## src/rtl/esc_pwm_bank.sv

```systemverilog
`default_nettype none
// ============================================================================
// Module      : esc_pwm_bank
// Description : Multi-channel ESC pulse generator. A shared 1 us timebase
//               drives a frame counter. Each channel maps its throttle to a
//               pulse width in microseconds. Throttle updates are
//               double-buffered and applied at frame boundaries. An arming
//               FSM holds the motors at idle pulses for ARM_FRAMES frames
//               before throttle pulses are allowed through.
// Ports       : clock, reset      - system clock, synchronous active-high reset
//               arm               - level request to arm the motors
//               idle              - force idle pulses while armed
//               load_valid        - capture throttle into pending registers
//               throttle          - packed throttles, ch i at [i*THR_W +: THR_W]
//               pwm               - registered pulse outputs, one per channel
//               frame_start       - one-cycle pulse after each frame wrap
//               armed             - high while the FSM is in ARMED
// Revision    : 1.0 - initial release
// ============================================================================
module esc_pwm_bank #(
    parameter int NUM_CH     = 4,
    parameter int THR_W      = 8,
    parameter int CTR_LEN    = 12,
    parameter int CLK_DIV    = 50,
    parameter int PERIOD_US  = 2500,
    parameter int IDLE_US    = 900,
    parameter int MIN_US     = 1064,
    parameter int MAX_US     = 1864,
    parameter int ARM_FRAMES = 8
) (
    input  logic                      clock,
    input  logic                      reset,
    input  logic                      arm,
    input  logic                      idle,
    input  logic                      load_valid,
    input  logic [NUM_CH*THR_W-1:0]   throttle,
    output logic [NUM_CH-1:0]         pwm,
    output logic                      frame_start,
    output logic                      armed
);

    localparam int SPAN   = MAX_US - MIN_US;
    localparam int DIV_W  = (CLK_DIV > 1) ? $clog2(CLK_DIV) : 1;
    localparam int PROD_W = THR_W + $clog2(SPAN + 1);
    localparam int ACNT_W = $clog2(ARM_FRAMES + 1);

    typedef enum logic [1:0] {
        S_DISARMED = 2'd0,
        S_ARMING   = 2'd1,
        S_ARMED    = 2'd2
    } state_t;

    state_t                          r_state;
    state_t                          w_state_nxt;
    logic [ACNT_W-1:0]               r_arm_cnt;
    logic [ACNT_W-1:0]               w_cnt_nxt;
    logic [DIV_W-1:0]                r_div;
    logic [CTR_LEN-1:0]              r_ctr;
    logic                            w_tick;
    logic                            w_boundary;
    logic [NUM_CH-1:0][CTR_LEN-1:0]  r_pend;
    logic [NUM_CH-1:0][CTR_LEN-1:0]  r_act;
    logic [NUM_CH-1:0][CTR_LEN-1:0]  w_map;
    logic [NUM_CH-1:0][CTR_LEN-1:0]  w_act_nxt;
    logic [NUM_CH-1:0]               w_below;

    // Full-width product before the shift; result wraps to CTR_LEN bits.
    function automatic logic [CTR_LEN-1:0] map_thr(input logic [THR_W-1:0] t);
        logic [PROD_W-1:0] p;
        p = PROD_W'(t) * PROD_W'(SPAN);
        return CTR_LEN'(MIN_US) + CTR_LEN'(p >> THR_W);
    endfunction

    assign w_tick     = (r_div == DIV_W'(CLK_DIV - 1));
    assign w_boundary = w_tick && (r_ctr == CTR_LEN'(PERIOD_US - 1));

    always_comb begin
        for (int i = 0; i < NUM_CH; i++) begin
            w_map[i]   = map_thr(throttle[i*THR_W +: THR_W]);
            w_below[i] = (r_ctr < r_act[i]);
        end
    end

    // Next-state and next-active selection. Everything only moves in the
    // boundary cycle; the pulse chosen for the new frame follows the state
    // being entered.
    always_comb begin
        w_state_nxt = r_state;
        w_cnt_nxt   = r_arm_cnt;
        w_act_nxt   = '0;
        if (w_boundary) begin
            case (r_state)
                S_DISARMED: begin
                    if (arm) begin
                        w_state_nxt = S_ARMING;
                        w_cnt_nxt   = '0;
                    end
                end
                S_ARMING: begin
                    if (!arm) begin
                        w_state_nxt = S_DISARMED;
                    end else if (r_arm_cnt == ACNT_W'(ARM_FRAMES - 1)) begin
                        w_state_nxt = S_ARMED;
                    end else begin
                        w_cnt_nxt = r_arm_cnt + ACNT_W'(1);
                    end
                end
                S_ARMED: begin
                    if (!arm) begin
                        w_state_nxt = S_DISARMED;
                    end
                end
                default: w_state_nxt = S_DISARMED;
            endcase
        end
        for (int i = 0; i < NUM_CH; i++) begin
            case (w_state_nxt)
                S_ARMING: w_act_nxt[i] = CTR_LEN'(IDLE_US);
                // A load in the boundary cycle bypasses the pending stage.
                S_ARMED:  w_act_nxt[i] = idle       ? CTR_LEN'(IDLE_US) :
                                         load_valid ? w_map[i] : r_pend[i];
                default:  w_act_nxt[i] = '0;
            endcase
        end
    end

    always_ff @(posedge clock) begin
        if (reset) begin
            r_div       <= '0;
            r_ctr       <= '0;
            r_state     <= S_DISARMED;
            r_arm_cnt   <= '0;
            r_pend      <= {NUM_CH{CTR_LEN'(IDLE_US)}};
            r_act       <= {NUM_CH{CTR_LEN'(IDLE_US)}};
            pwm         <= '0;
            frame_start <= 1'b0;
            armed       <= 1'b0;
        end else begin
            r_div <= w_tick ? '0 : r_div + DIV_W'(1);
            if (w_tick) begin
                r_ctr <= w_boundary ? '0 : r_ctr + CTR_LEN'(1);
            end
            r_state   <= w_state_nxt;
            r_arm_cnt <= w_cnt_nxt;
            if (load_valid) begin
                r_pend <= w_map;
            end
            if (w_boundary) begin
                r_act <= w_act_nxt;
            end
            // Active holds IDLE_US out of reset, so DISARMED must gate the
            // output until the first boundary loads a real selection.
            pwm         <= w_below & {NUM_CH{r_state != S_DISARMED}};
            frame_start <= w_boundary;
            armed       <= (w_state_nxt == S_ARMED);
        end
    end

endmodule
`default_nettype wire

```

## config.mk

```make
export PLATFORM = ihp-sg13g2
export DESIGN_NAME = esc_pwm_bank
export DESIGN_NICKNAME = d
export VERILOG_FILES = /design/src/rtl/esc_pwm_bank.sv
export SDC_FILE = /design/constraint.sdc
export NUM_CORES = 1
export LEC_CHECK = 0
export ABC_CLOCK_PERIOD_IN_PS = 2750
export BUFFER_PORTS_ARGS = -buffer_cell sg13g2_buf_4
export CORE_UTILIZATION = 60
export CTS_CLUSTER_DIAMETER = 120
export DETAILED_ROUTE_END_ITERATION = 10
export PLACE_DENSITY = 0.76
export SLEW_MARGIN = 10
export SYNTH_ARGS = -nofsm -noshare
export SYNTH_HDL_FRONTEND = slang
export SYNTH_SLANG_ARGS = --single-unit
```

## constraint.sdc

```tcl
create_clock -name clock -period 2.75 [get_ports clock]
set_input_delay 0.825 -clock clock [delete_from_list [all_inputs] [get_ports clock]]
set_output_delay 0.825 -clock clock [all_outputs]
set_load 0.03 [all_outputs]
```

==> out/qor.txt, run 1 <==
Wire length of the first global-routing pass -> 47,700 um
Root Driver -> buf_8
Sequential fraction of the synthesis area -> 36.0%
DIE HEIGHT -> 195 um
Inserted Diodes -> 0
Share of cells above drive strength 1 -> 8.04%
RSZ-0062 raised after global routing -> no
Worst EP required -> 2.98 ns
Commonest non-fill, non-tap cells in the layout -> 113 x dfrbpq_1, 113 x tiehi, 100 x nor2_1
Worst EP arrival -> 2.64 ns
Hold WS -> 0.290 ns
GRT Util Overall -> 10.2%
WL final -> 29,200 um
CTS resizes -> 0
Synth Warn # -> 1
Synth Area per Inst -> 13.7 um2
Violated checks -> max-fanout violations
Fin crit share -> 87.5%
Power density over the cells -> 295 mW/mm2
Vias -> 8,079
Total grt overflow -> 0
Crit path max fanout -> 8
Die area -> 0.0380 mm2
CTS tree -> done
Tightest Pin Transition -> 0.387 ns
Sink Count -> 113
Final min period -> 2.41 ns
CTS Buf Count -> 49
Register bit total from synthesis -> 113
Slew margin rel. -> 84.6%
Area growth syn-to-layout -> 18.4%
Setup crit end kind -> register
Number of well taps -> 0
Worst-case clock skew -> 0.00476 ns
Rows -> 41
Detailed placer's ending HPWL -> 22,200 um
Setup bufs post-CTS -> 0
Nets -> 1,368
Pleak -> 523 nW
Final Slew Violations -> 0
H-Tree Depth -> 5
Max_cap viols -> 0
Peak VDD IR -> 8.27 mV
Placeable Area -> 0.0247 mm2
Post-Syn Instances -> 1,122
Worst setup path class -> register to register
Initial core utilization -> 62.2%
Peak Freq -> 0.416 GHz
Antenna violations before repair -> 0
Mapped Area -> 0.0154 mm2
Routability congestion estimate -> 0.511
CP startpoint kind -> register
I/O pin count -> 43
Die extent in x -> 195 um
1st-pass router iterations -> 5
DR vias/cell -> 6.01
Most used DFF post-synth -> dfrbpq_1
Final setup fails -> 0
# hold bufs at CTS -> 0
Worst-skew pair later-pin latency -> 0.36 ns
WL/cell -> 21.7 um
Drt drc -> 0
Number of global-route vias before repair -> 7,989
Tot Pwr -> 5.36 mW
Hold Path Class -> register to register
Final Hold Viols -> 0
Clock buffer depth -> 3
Pin count of the biggest net entering global routing -> 17
1st-iter DRT viols -> 458
Library cells used by synthesis -> 39
Antenna Nets Post-Route -> 0
Reg clk slew, reported paths -> 0.03 ns
Max-fanout violation count -> 1
# port buffers -> 42
Run status -> finished, violations left
Total negative setup slack -> 0 ns
## final cells by class
class / instances / area, um2
sequential: 113 / 5540
timing repair buffer: 138 / 1310
clock buffer: 49 / 1500
multi-input combinational: 849 / 8540
clock inverter: 15 / 81.6
tie: 113 / 820
inverter: 67 / 394
fill: 1138 / 6510
## where the power goes
part	switching (mW)	internal, mW	total (mW)
sequential	0.0148	2.26	2.28
combinational	0.385	0.277	0.662
clock	0.681	1.74	2.42
## kinds of logic (layout without fill, tap and decap cells)
family	Yosys count	after routing	share of synthesized area, %
AND/OR/NAND/NOR	455	455	26.5
AO/OA/AOI/OAI	293	293	19.4
buffers and inverters	159	269	8.33
flip-flops	113	113	36.0
XOR/XNOR	93	93	8.79
multiplexers	8	8	0.945
other	1	113	0.0472
## registers in the layout (all words and copies together) (netlist names)
name / cells
r_ctr: 12
r_state: 2
frame_start: 1
pwm: 4
r_div: 6
r_arm_cnt: 4
r_pend: 41
armed: 1
r_act: 42
## critical path, cell delays in order, from the launching register on
cell	delay, ns
dfrbpq_1	0.28
inv_1	0.15
nor3_1	0.28
nand4_1	0.33
buf_2	0.20
nor3_2	0.28
nor2b_1	0.39
buf_2	0.21
a22oi_1	0.07
nand2_1	0.06
a21oi_1	0.03
## worst paths after layout
| kind | startpoint | to | slack [ns] | cells after the start |
|---|---|---|---|---|
| worst max-delay path | r_ctr[6] | r_act[19] | 0.34 | 10 |
| worst max register to register | r_ctr[6] | r_act[19] | 0.34 | 10 |
| worst min-delay path | r_arm_cnt[3] | r_arm_cnt[3] | 0.29 | 2 |
| worst min register to register | r_arm_cnt[3] | r_arm_cnt[3] | 0.29 | 2 |
## per-layer routing
layer | routed length [um] | part of all wire [%] | GRT usage, % | up-vias
Metal5 | 91 | 0.31 | 0 | -
Metal1 | - | - | - | 4245
Metal3 | 12900 | 44 | 16.4 | 221
Metal4 | 1200 | 4.1 | 0.127 | 12
Metal2 | 15000 | 51 | 25.3 | 3601
## cells in the mapped netlist (all sizes together), types with 14 or more instances
master | number | share of area [%]
dfrbpq | 113 | 36
nor2 | 102 | 4.9
a21oi | 100 | 5.9
buf | 92 | 5.8
o21ai | 92 | 5.4
nand2 | 88 | 4.2
xnor2 | 72 | 6.8
inv | 67 | 2.6
a22oi | 54 | 3.8
nand2b | 54 | 3.3
nor2b | 51 | 3.0
nand3 | 29 | 1.7
a221oi | 25 | 2.4
nor3 | 25 | 1.6
and2 | 23 | 1.4
a21o | 22 | 1.8
xor2 | 21 | 2.0
nand4 | 19 | 1.3
nand3b | 15 | 1.2
or2 | 14 | 0.83
## metrics by stage
| step | area (um2) | std cells | utilization (%) | worst slack [ns] |
|---|---|---|---|---|
| 3_5_place_dp | 16600 | 1280 | 67.2 | 0.133 |
| 2_1_floorplan | 16200 | 1234 | - | 0.375 |
| 6_report | 18200 | 1344 | 73.7 | 0.344 |
| 4_1_cts | 18200 | 1344 | 73.7 | 0.394 |
| 5_1_grt | 18200 | 1344 | 73.7 | 0.182 |
| 3_3_place_gp | 16600 | 1280 | 67.2 | 0.157 |
Note: power is estimated with default switching activity, not from simulation.
==> run 2: changes to the inputs <==
--- a/config.mk
+++ b/config.mk
@@ -5,12 +5,13 @@
 export SDC_FILE = /design/constraint.sdc
 export NUM_CORES = 1
 export LEC_CHECK = 0
+export ABC_AREA = 1
 export ABC_CLOCK_PERIOD_IN_PS = 2750
 export BUFFER_PORTS_ARGS = -buffer_cell sg13g2_buf_4
 export CORE_UTILIZATION = 60
 export CTS_CLUSTER_DIAMETER = 120
 export DETAILED_ROUTE_END_ITERATION = 10
-export PLACE_DENSITY = 0.76
+export PLACE_DENSITY = 0.77
 export SLEW_MARGIN = 10
 export SYNTH_ARGS = -nofsm -noshare
 export SYNTH_HDL_FRONTEND = slang
==> out/qor.txt, run 2 <==
Grt Metal2 use -> 24.8%
Synth Warn # -> 1
I/O pin count -> 43
CTS resizes -> 0
Pin count of the biggest net entering global routing -> 17
Top cell type's share of synthesized area -> 39.1%
Die area -> 0.0355 mm2
Worst EP required -> 2.98 ns
Placeable Area -> 0.0232 mm2
Rows -> 40
Number of global-route vias before repair -> 7,147
Total negative setup slack -> 0 ns
Max-fanout violation count -> 1
Die extent in x -> 189 um
Fin crit share -> 80.7%
DIE HEIGHT -> 189 um
Share of cells above drive strength 1 -> 15.2%
Max reg flops -> 42
Top flop regs -> r_act (42), r_pend (41), r_ctr (12)
Worst-skew pair later-pin latency -> 0.37 ns
Most instantiated cells after synthesis -> 192 x nand2_1, 115 x inv_1, 113 x dfrbpq_1, 84 x o21ai_1, 80 x nor2_1
Pint -> 4.29 mW
Worst setup path class -> register to register
Metal4 usage in global routing -> 0.0502%
Internal reg-to-reg setup slack -> 0.53 ns
WL final -> 25,400 um
Commonest non-fill, non-tap cells in the layout -> 192 x nand2_1, 130 x inv_1, 113 x dfrbpq_1, 113 x tiehi, 84 x o21ai_1
Hold Path Class -> register to register
1st-pass router iterations -> 4
P_sw -> 1.10 mW
Sequential fraction of the synthesis area -> 39.1%
Nets -> 1,310
Slew margin rel. -> 83.4%
# port buffers -> 42
Run status -> finished, violations left
Inserted Diodes -> 0
Total grt overflow -> 0
Final min period -> 2.22 ns
Setup bufs post-CTS -> 0
Number of well taps -> 0
Commonest non-fill, non-tap cell in the layout -> nand2_1
# hold bufs at CTS -> 0
Crit-path cells -> inv_1, nor4_2, nand4_1, nor3_2, nand3_1, o21ai_1, nor2_1, nor2b_1, buf_2, a22oi_1
Initial core utilization -> 61.1%
Routability congestion estimate -> 0.512
Hold WS -> 0.277 ns
Reg with most FFs -> r_act
H-Tree Depth -> 5
Pleak -> 487 nW
Final setup margin -> 0.531 ns
Wire length of the first global-routing pass -> 42,100 um
Antenna Nets Post-Route -> 0
Register bit total from synthesis -> 113
Final Slew Violations -> 0
Detailed placer's ending HPWL -> 19,000 um
Mapped Area -> 0.0141 mm2
Synth Area per Inst -> 13.2 um2
Vias -> 7,022
Library cells used by synthesis -> 35
CTS Buf Count -> 49
CP startpoint kind -> register
CP endpoint -> r_act[26]
Root Driver -> buf_8
Dominant cell type by area after synthesis -> dfrbpq_1
Tot Pwr -> 5.39 mW
Violated checks -> max-fanout violations
Reg clk slew, reported paths -> 0.03 ns
FF-to-FF Start -> r_ctr[7]
Peak VDD IR -> 5.59 mV
Setup crit end kind -> register
DR vias/cell -> 5.46
Critical path origin -> r_ctr[7]
Placement Setup Slack -> 0.207 ns
Global route hottest layer -> Metal2
Design Area, Final -> 0.0169 mm2
GRT Metal3 Usage -> 15.8%
Area post-placement -> 0.0153 mm2
Final setup fails -> 0
Sink Count -> 113
RSZ-0062 raised after global routing -> no
Share of total power in the clock network -> 45.0%
Drt drc -> 0
WL/cell -> 19.8 um
Max_cap viols -> 0
Critical path's slowest cell -> nor2b_1
Reg2reg path depth -> 10
Power density over the cells -> 318 mW/mm2
Tightest Pin Transition -> 0.415 ns
Peak Freq -> 0.451 GHz
Slowest Stage Delay on Critical Path -> 0.34 ns
Most frequent cell after synthesis -> nand2_1
Crit path max fanout -> 8
1st-iter DRT viols -> 361
Post-Syn Instances -> 1,071
Comb pwr share -> 12.4%
Worst EP arrival -> 2.45 ns
Worst-case clock skew -> 0.00836 ns
CTS tree -> done
Most used DFF post-synth -> dfrbpq_1
Clock buffer depth -> 3
Switching fraction of total power -> 20.4%
GRT Util Overall -> 9.90%
Area growth syn-to-layout -> 19.6%
Top cells by area, synth -> dfrbpq_1 39%, nand2_1 9.9%, xnor2_1 6.0%
Final Hold Viols -> 0
Antenna violations before repair -> 0
Worst r2r dst -> r_act[26]
Sequential share of power -> 42.6%
-- run 2: changes by cell type in the layout (fill, tap and decap cells not counted), moves of 16 or more --
cell	delta
nand3_1	+39
and2_1	-19
nand2_2	+49
a22oi_1	-25
a21o_1	-16
inv_1	+49
a21oi_1	-24
nor2b_1	-36
a221oi_1	-21
nand2_1	+106
nand2b_1	-28
nor2_1	-20
buf_1	-50
-- run 2: per-layer routing --
layer / wire length [um] / vias to the layer above
Metal1: - / 3871
Metal2: 13700 / 3048
Metal3: 11100 / 100
Metal4: 635 / 3
Metal5: 19 / -
-- run 2: worst min path at each step --
stage | from | endpoint | cells past startpoint
2_1_floorplan | r_arm_cnt[3] | r_arm_cnt[3] | 2
3_3_place_gp | r_arm_cnt[3] | r_arm_cnt[3] | 2
3_5_place_dp | r_arm_cnt[3] | r_arm_cnt[3] | 2
4_1_cts | r_arm_cnt[3] | r_arm_cnt[3] | 2
5_1_grt | r_arm_cnt[2] | r_arm_cnt[2] | 2
6_report | r_arm_cnt[2] | r_arm_cnt[2] | 2
-- run 2: kinds of logic after synthesis --
kind of cell / after synthesis / share of synthesized area, %
other cells: 1 / 0.0513
buf+inv: 181 / 9.51
compound gates: 210 / 14.6
flops: 113 / 39.1
xor+xnor: 65 / 6.67
simple gates: 501 / 30.0
-- run 2: power by group through the flow --
stage | Combinational (mW) | Clock [mW] | Sequential [mW]
after floorplan | 0.545 | 0 | 2.30
after global placement | 0.646 | 0 | 2.31
after detailed placement | 0.658 | 0 | 2.31
after CTS | 0.665 | 2.44 | 2.30
after global routing | 0.758 | 2.53 | 2.30
final | 0.667 | 2.43 | 2.30
-- run 2: area by class of cell --
cell class | count | area, um2
inverter | 133 | 778
timing repair buffer | 87 | 942
tie | 113 | 820
clock buffer | 49 | 1500
clock inverter | 15 | 81.6
sequential | 113 | 5540
multi-input combinational | 776 | 7260
fill | 1142 | 6230
-- run 2: through the flow --
step	cells	utilization [%]
global route	1286	73.1
global placement	1222	66.2
finish	1286	73.1
detailed placement	1222	66.2
CTS	1286	73.1
floorplan	1183	-
-- run 2: worst max-delay path, delay by kind of cell, from the launching register on --
family / cells / cell delay, ns
AOI/OAI and AO/OA: 2 / 0.32
buffers and inverters: 2 / 0.45
DFF: 1 / 0.26
and+or+nand+nor: 6 / 1.07
==> run 3: changes to the inputs <==
--- a/config.mk
+++ b/config.mk
@@ -5,13 +5,13 @@
 export SDC_FILE = /design/constraint.sdc
 export NUM_CORES = 1
 export LEC_CHECK = 0
-export ABC_AREA = 1
-export ABC_CLOCK_PERIOD_IN_PS = 2750
+export ABC_AREA = 0
+export ABC_CLOCK_PERIOD_IN_PS = 2230
 export BUFFER_PORTS_ARGS = -buffer_cell sg13g2_buf_4
 export CORE_UTILIZATION = 60
 export CTS_CLUSTER_DIAMETER = 120
 export DETAILED_ROUTE_END_ITERATION = 10
-export PLACE_DENSITY = 0.77
+export PLACE_DENSITY = 0.76
 export SLEW_MARGIN = 10
 export SYNTH_ARGS = -nofsm -noshare
 export SYNTH_HDL_FRONTEND = slang
==> constraint.sdc (replaced) <==
create_clock -name clock -period 2.23 [get_ports clock]
set_input_delay 0.669 -clock clock [delete_from_list [all_inputs] [get_ports clock]]
set_output_delay 0.669 -clock clock [all_outputs]
set_load 0.03 [all_outputs]
==> out/qor.txt, run 3 (synthesized netlist as in run 1, its figures left out) <==
Run status -> finished, violations left
Violated checks -> max-fanout violations
RSZ-0062 raised after global routing -> no
WL final -> 30,300 um
Inserted Diodes -> 0
Final Slew Violations -> 0
Tot Pwr -> 6.69 mW
Final min period -> 2.04 ns
I/O pin count -> 43
Clock buffer depth -> 3
Multi-input gate area -> 0.00854 mm2
Rows -> 41
FF/Latch Area -> 0.00554 mm2
Pint -> 5.33 mW
CP top delay family -> simple AND/OR/NAND/NOR gates
Die extent in x -> 195 um
Slew margin rel. -> 87.5%
Pleak -> 468 nW
# port buffers -> 42
Total grt overflow -> 0
P_sw -> 1.35 mW
Pin count of the biggest net entering global routing -> 17
Placement Setup Slack -> -0.106 ns
Design Area, Final -> 0.0191 mm2
Global route hottest layer -> Metal2
Worst EP arrival -> 2.28 ns
1st-iter DRT viols -> 413
Commonest non-fill, non-tap cell in the layout -> buf_1
Sequential share of power -> 42.0%
Placed Instances -> 1,401
Nets -> 1,490
Placeable Area -> 0.0247 mm2
Commonest non-fill, non-tap cells in the layout -> 201 x buf_1, 113 x dfrbpq_1, 113 x tiehi
Grt Metal2 use -> 27.1%
Drt drc -> 0
CTS resizes -> 0
Comb pwr share -> 13.5%
Slowest Stage Delay on Critical Path -> 0.24 ns
WL/cell -> 20.7 um
Share of total power in the clock network -> 44.5%
Metal4 usage in global routing -> 0.116%
Non-filler cells, final -> 1,466
Number of well taps -> 0
Wire length of the first global-routing pass -> 50,300 um
Vias -> 8,491
CTS Buf Count -> 49
Final setup fails -> 0
Tightest Pin Transition -> 0.314 ns
Area post-placement -> 0.0175 mm2
Worst setup path class -> register to register
CP startpoint kind -> register
Peak Freq -> 0.489 GHz
Post-layout util -> 77.4%
Antenna Nets Post-Route -> 0
Sink Count -> 113
Internal reg-to-reg setup slack -> 0.19 ns
Antenna violations before repair -> 0
Routability congestion estimate -> 0.508
Buf/Inv on CP -> 2
GRT Metal3 Usage -> 16.9%
Final setup margin -> 0.186 ns
Worst-skew pair later-pin latency -> 0.37 ns
Die area -> 0.0380 mm2
Filler cells -> 1,129
Max_cap viols -> 0
Initial core utilization -> 62.2%
Max reg flops -> 42
Final Hold Viols -> 0
Crit-path cells -> nand2b_2, nor4_2, and3_1, nand4_1, buf_4, buf_1, nor3_2, nand2b_2, nor2_2, and3_1, mux2_1, nor3_1
Top flop regs -> r_act (42), r_pend (41), r_ctr (12)
DR vias/cell -> 5.79
Max-fanout violation count -> 1
Worst-case clock skew -> 0.0113 ns
Hold WS -> 0.281 ns
Fin crit share -> 91.6%
Detailed placer's ending HPWL -> 23,200 um
Area growth syn-to-layout -> 24.5%
CTS tree -> done
GRT Util Overall -> 10.7%
1st-pass router iterations -> 4
DIE HEIGHT -> 195 um
Critical path's slowest cell -> nor3_2
Hold Path Class -> register to register
Root Driver -> buf_8
H-Tree Depth -> 5
Crit path max fanout -> 5
Reg with most FFs -> r_act
Switching fraction of total power -> 20.3%
Reg clk slew, reported paths -> 0.02 ns
Worst EP required -> 2.47 ns
Share of cells above drive strength 1 -> 8.25%
Number of global-route vias before repair -> 8,563
Setup crit end kind -> register
# hold bufs at CTS -> 0
Power density over the cells -> 350 mW/mm2
Peak VDD IR -> 7.88 mV
Setup bufs post-CTS -> 0
Total negative setup slack -> 0 ns
run 3: cell count changes in the layout (fill, tap and decap cells not counted), moves of 15 or more:
cell	before	now
buf_1	42	201
a221oi_1	4	25
nand3_1	68	29
inv_1	130	81
nor2_1	80	100
nand2_1	192	86
a21o_1	6	22
and2_1	4	23
nor2b_1	14	50
a22oi_1	29	54
a21oi_1	75	99
nand2_2	51	2
nand2b_1	24	52
nand3b_1	0	15
run 3: area by class of cell:
type,count,area share [%]
Inverter,67,2.06
Clock inverter,15,0.427
Sequential cell,113,28.9
Multi-Input combinational cell,849,44.7
Tie cell,113,4.29
Timing Repair Buffer,260,11.8
Clock buffer,49,7.86
run 3: worst min-delay path, stage by stage (launching register included):
cell and delay, ns:
dfrbpq_1 0.18, nand2_1 0.04, a21oi_1 0.03
run 3: final timing paths:
path,from,to,depth (start not counted)
max,r_div[1],r_act[32],12
min,r_arm_cnt[3],r_arm_cnt[3],2
max reg2reg,r_div[1],r_act[32],12
min reg2reg,r_arm_cnt[3],r_arm_cnt[3],2
run 3: layer usage:
layer / part of all wire [%] / routed length, um / vias to the layer above
Metal5: 0 / 0 / -
Metal3: 44 / 13200 / 210
Metal4: 3.2 / 984 / 0
Metal1: - / - / 4494
Metal2: 53 / 16100 / 3787
run 3: power groups by stage:
stage               Clock (mW)  Sequential [mW]  Combinational (mW)
finish                    2.98             2.81               0.901
global route              3.10             2.81                1.01
CTS                       2.99             2.81               0.895
detailed placement           0             2.83               0.889
global placement             0             2.83               0.871
floorplan                    0             2.82               0.643
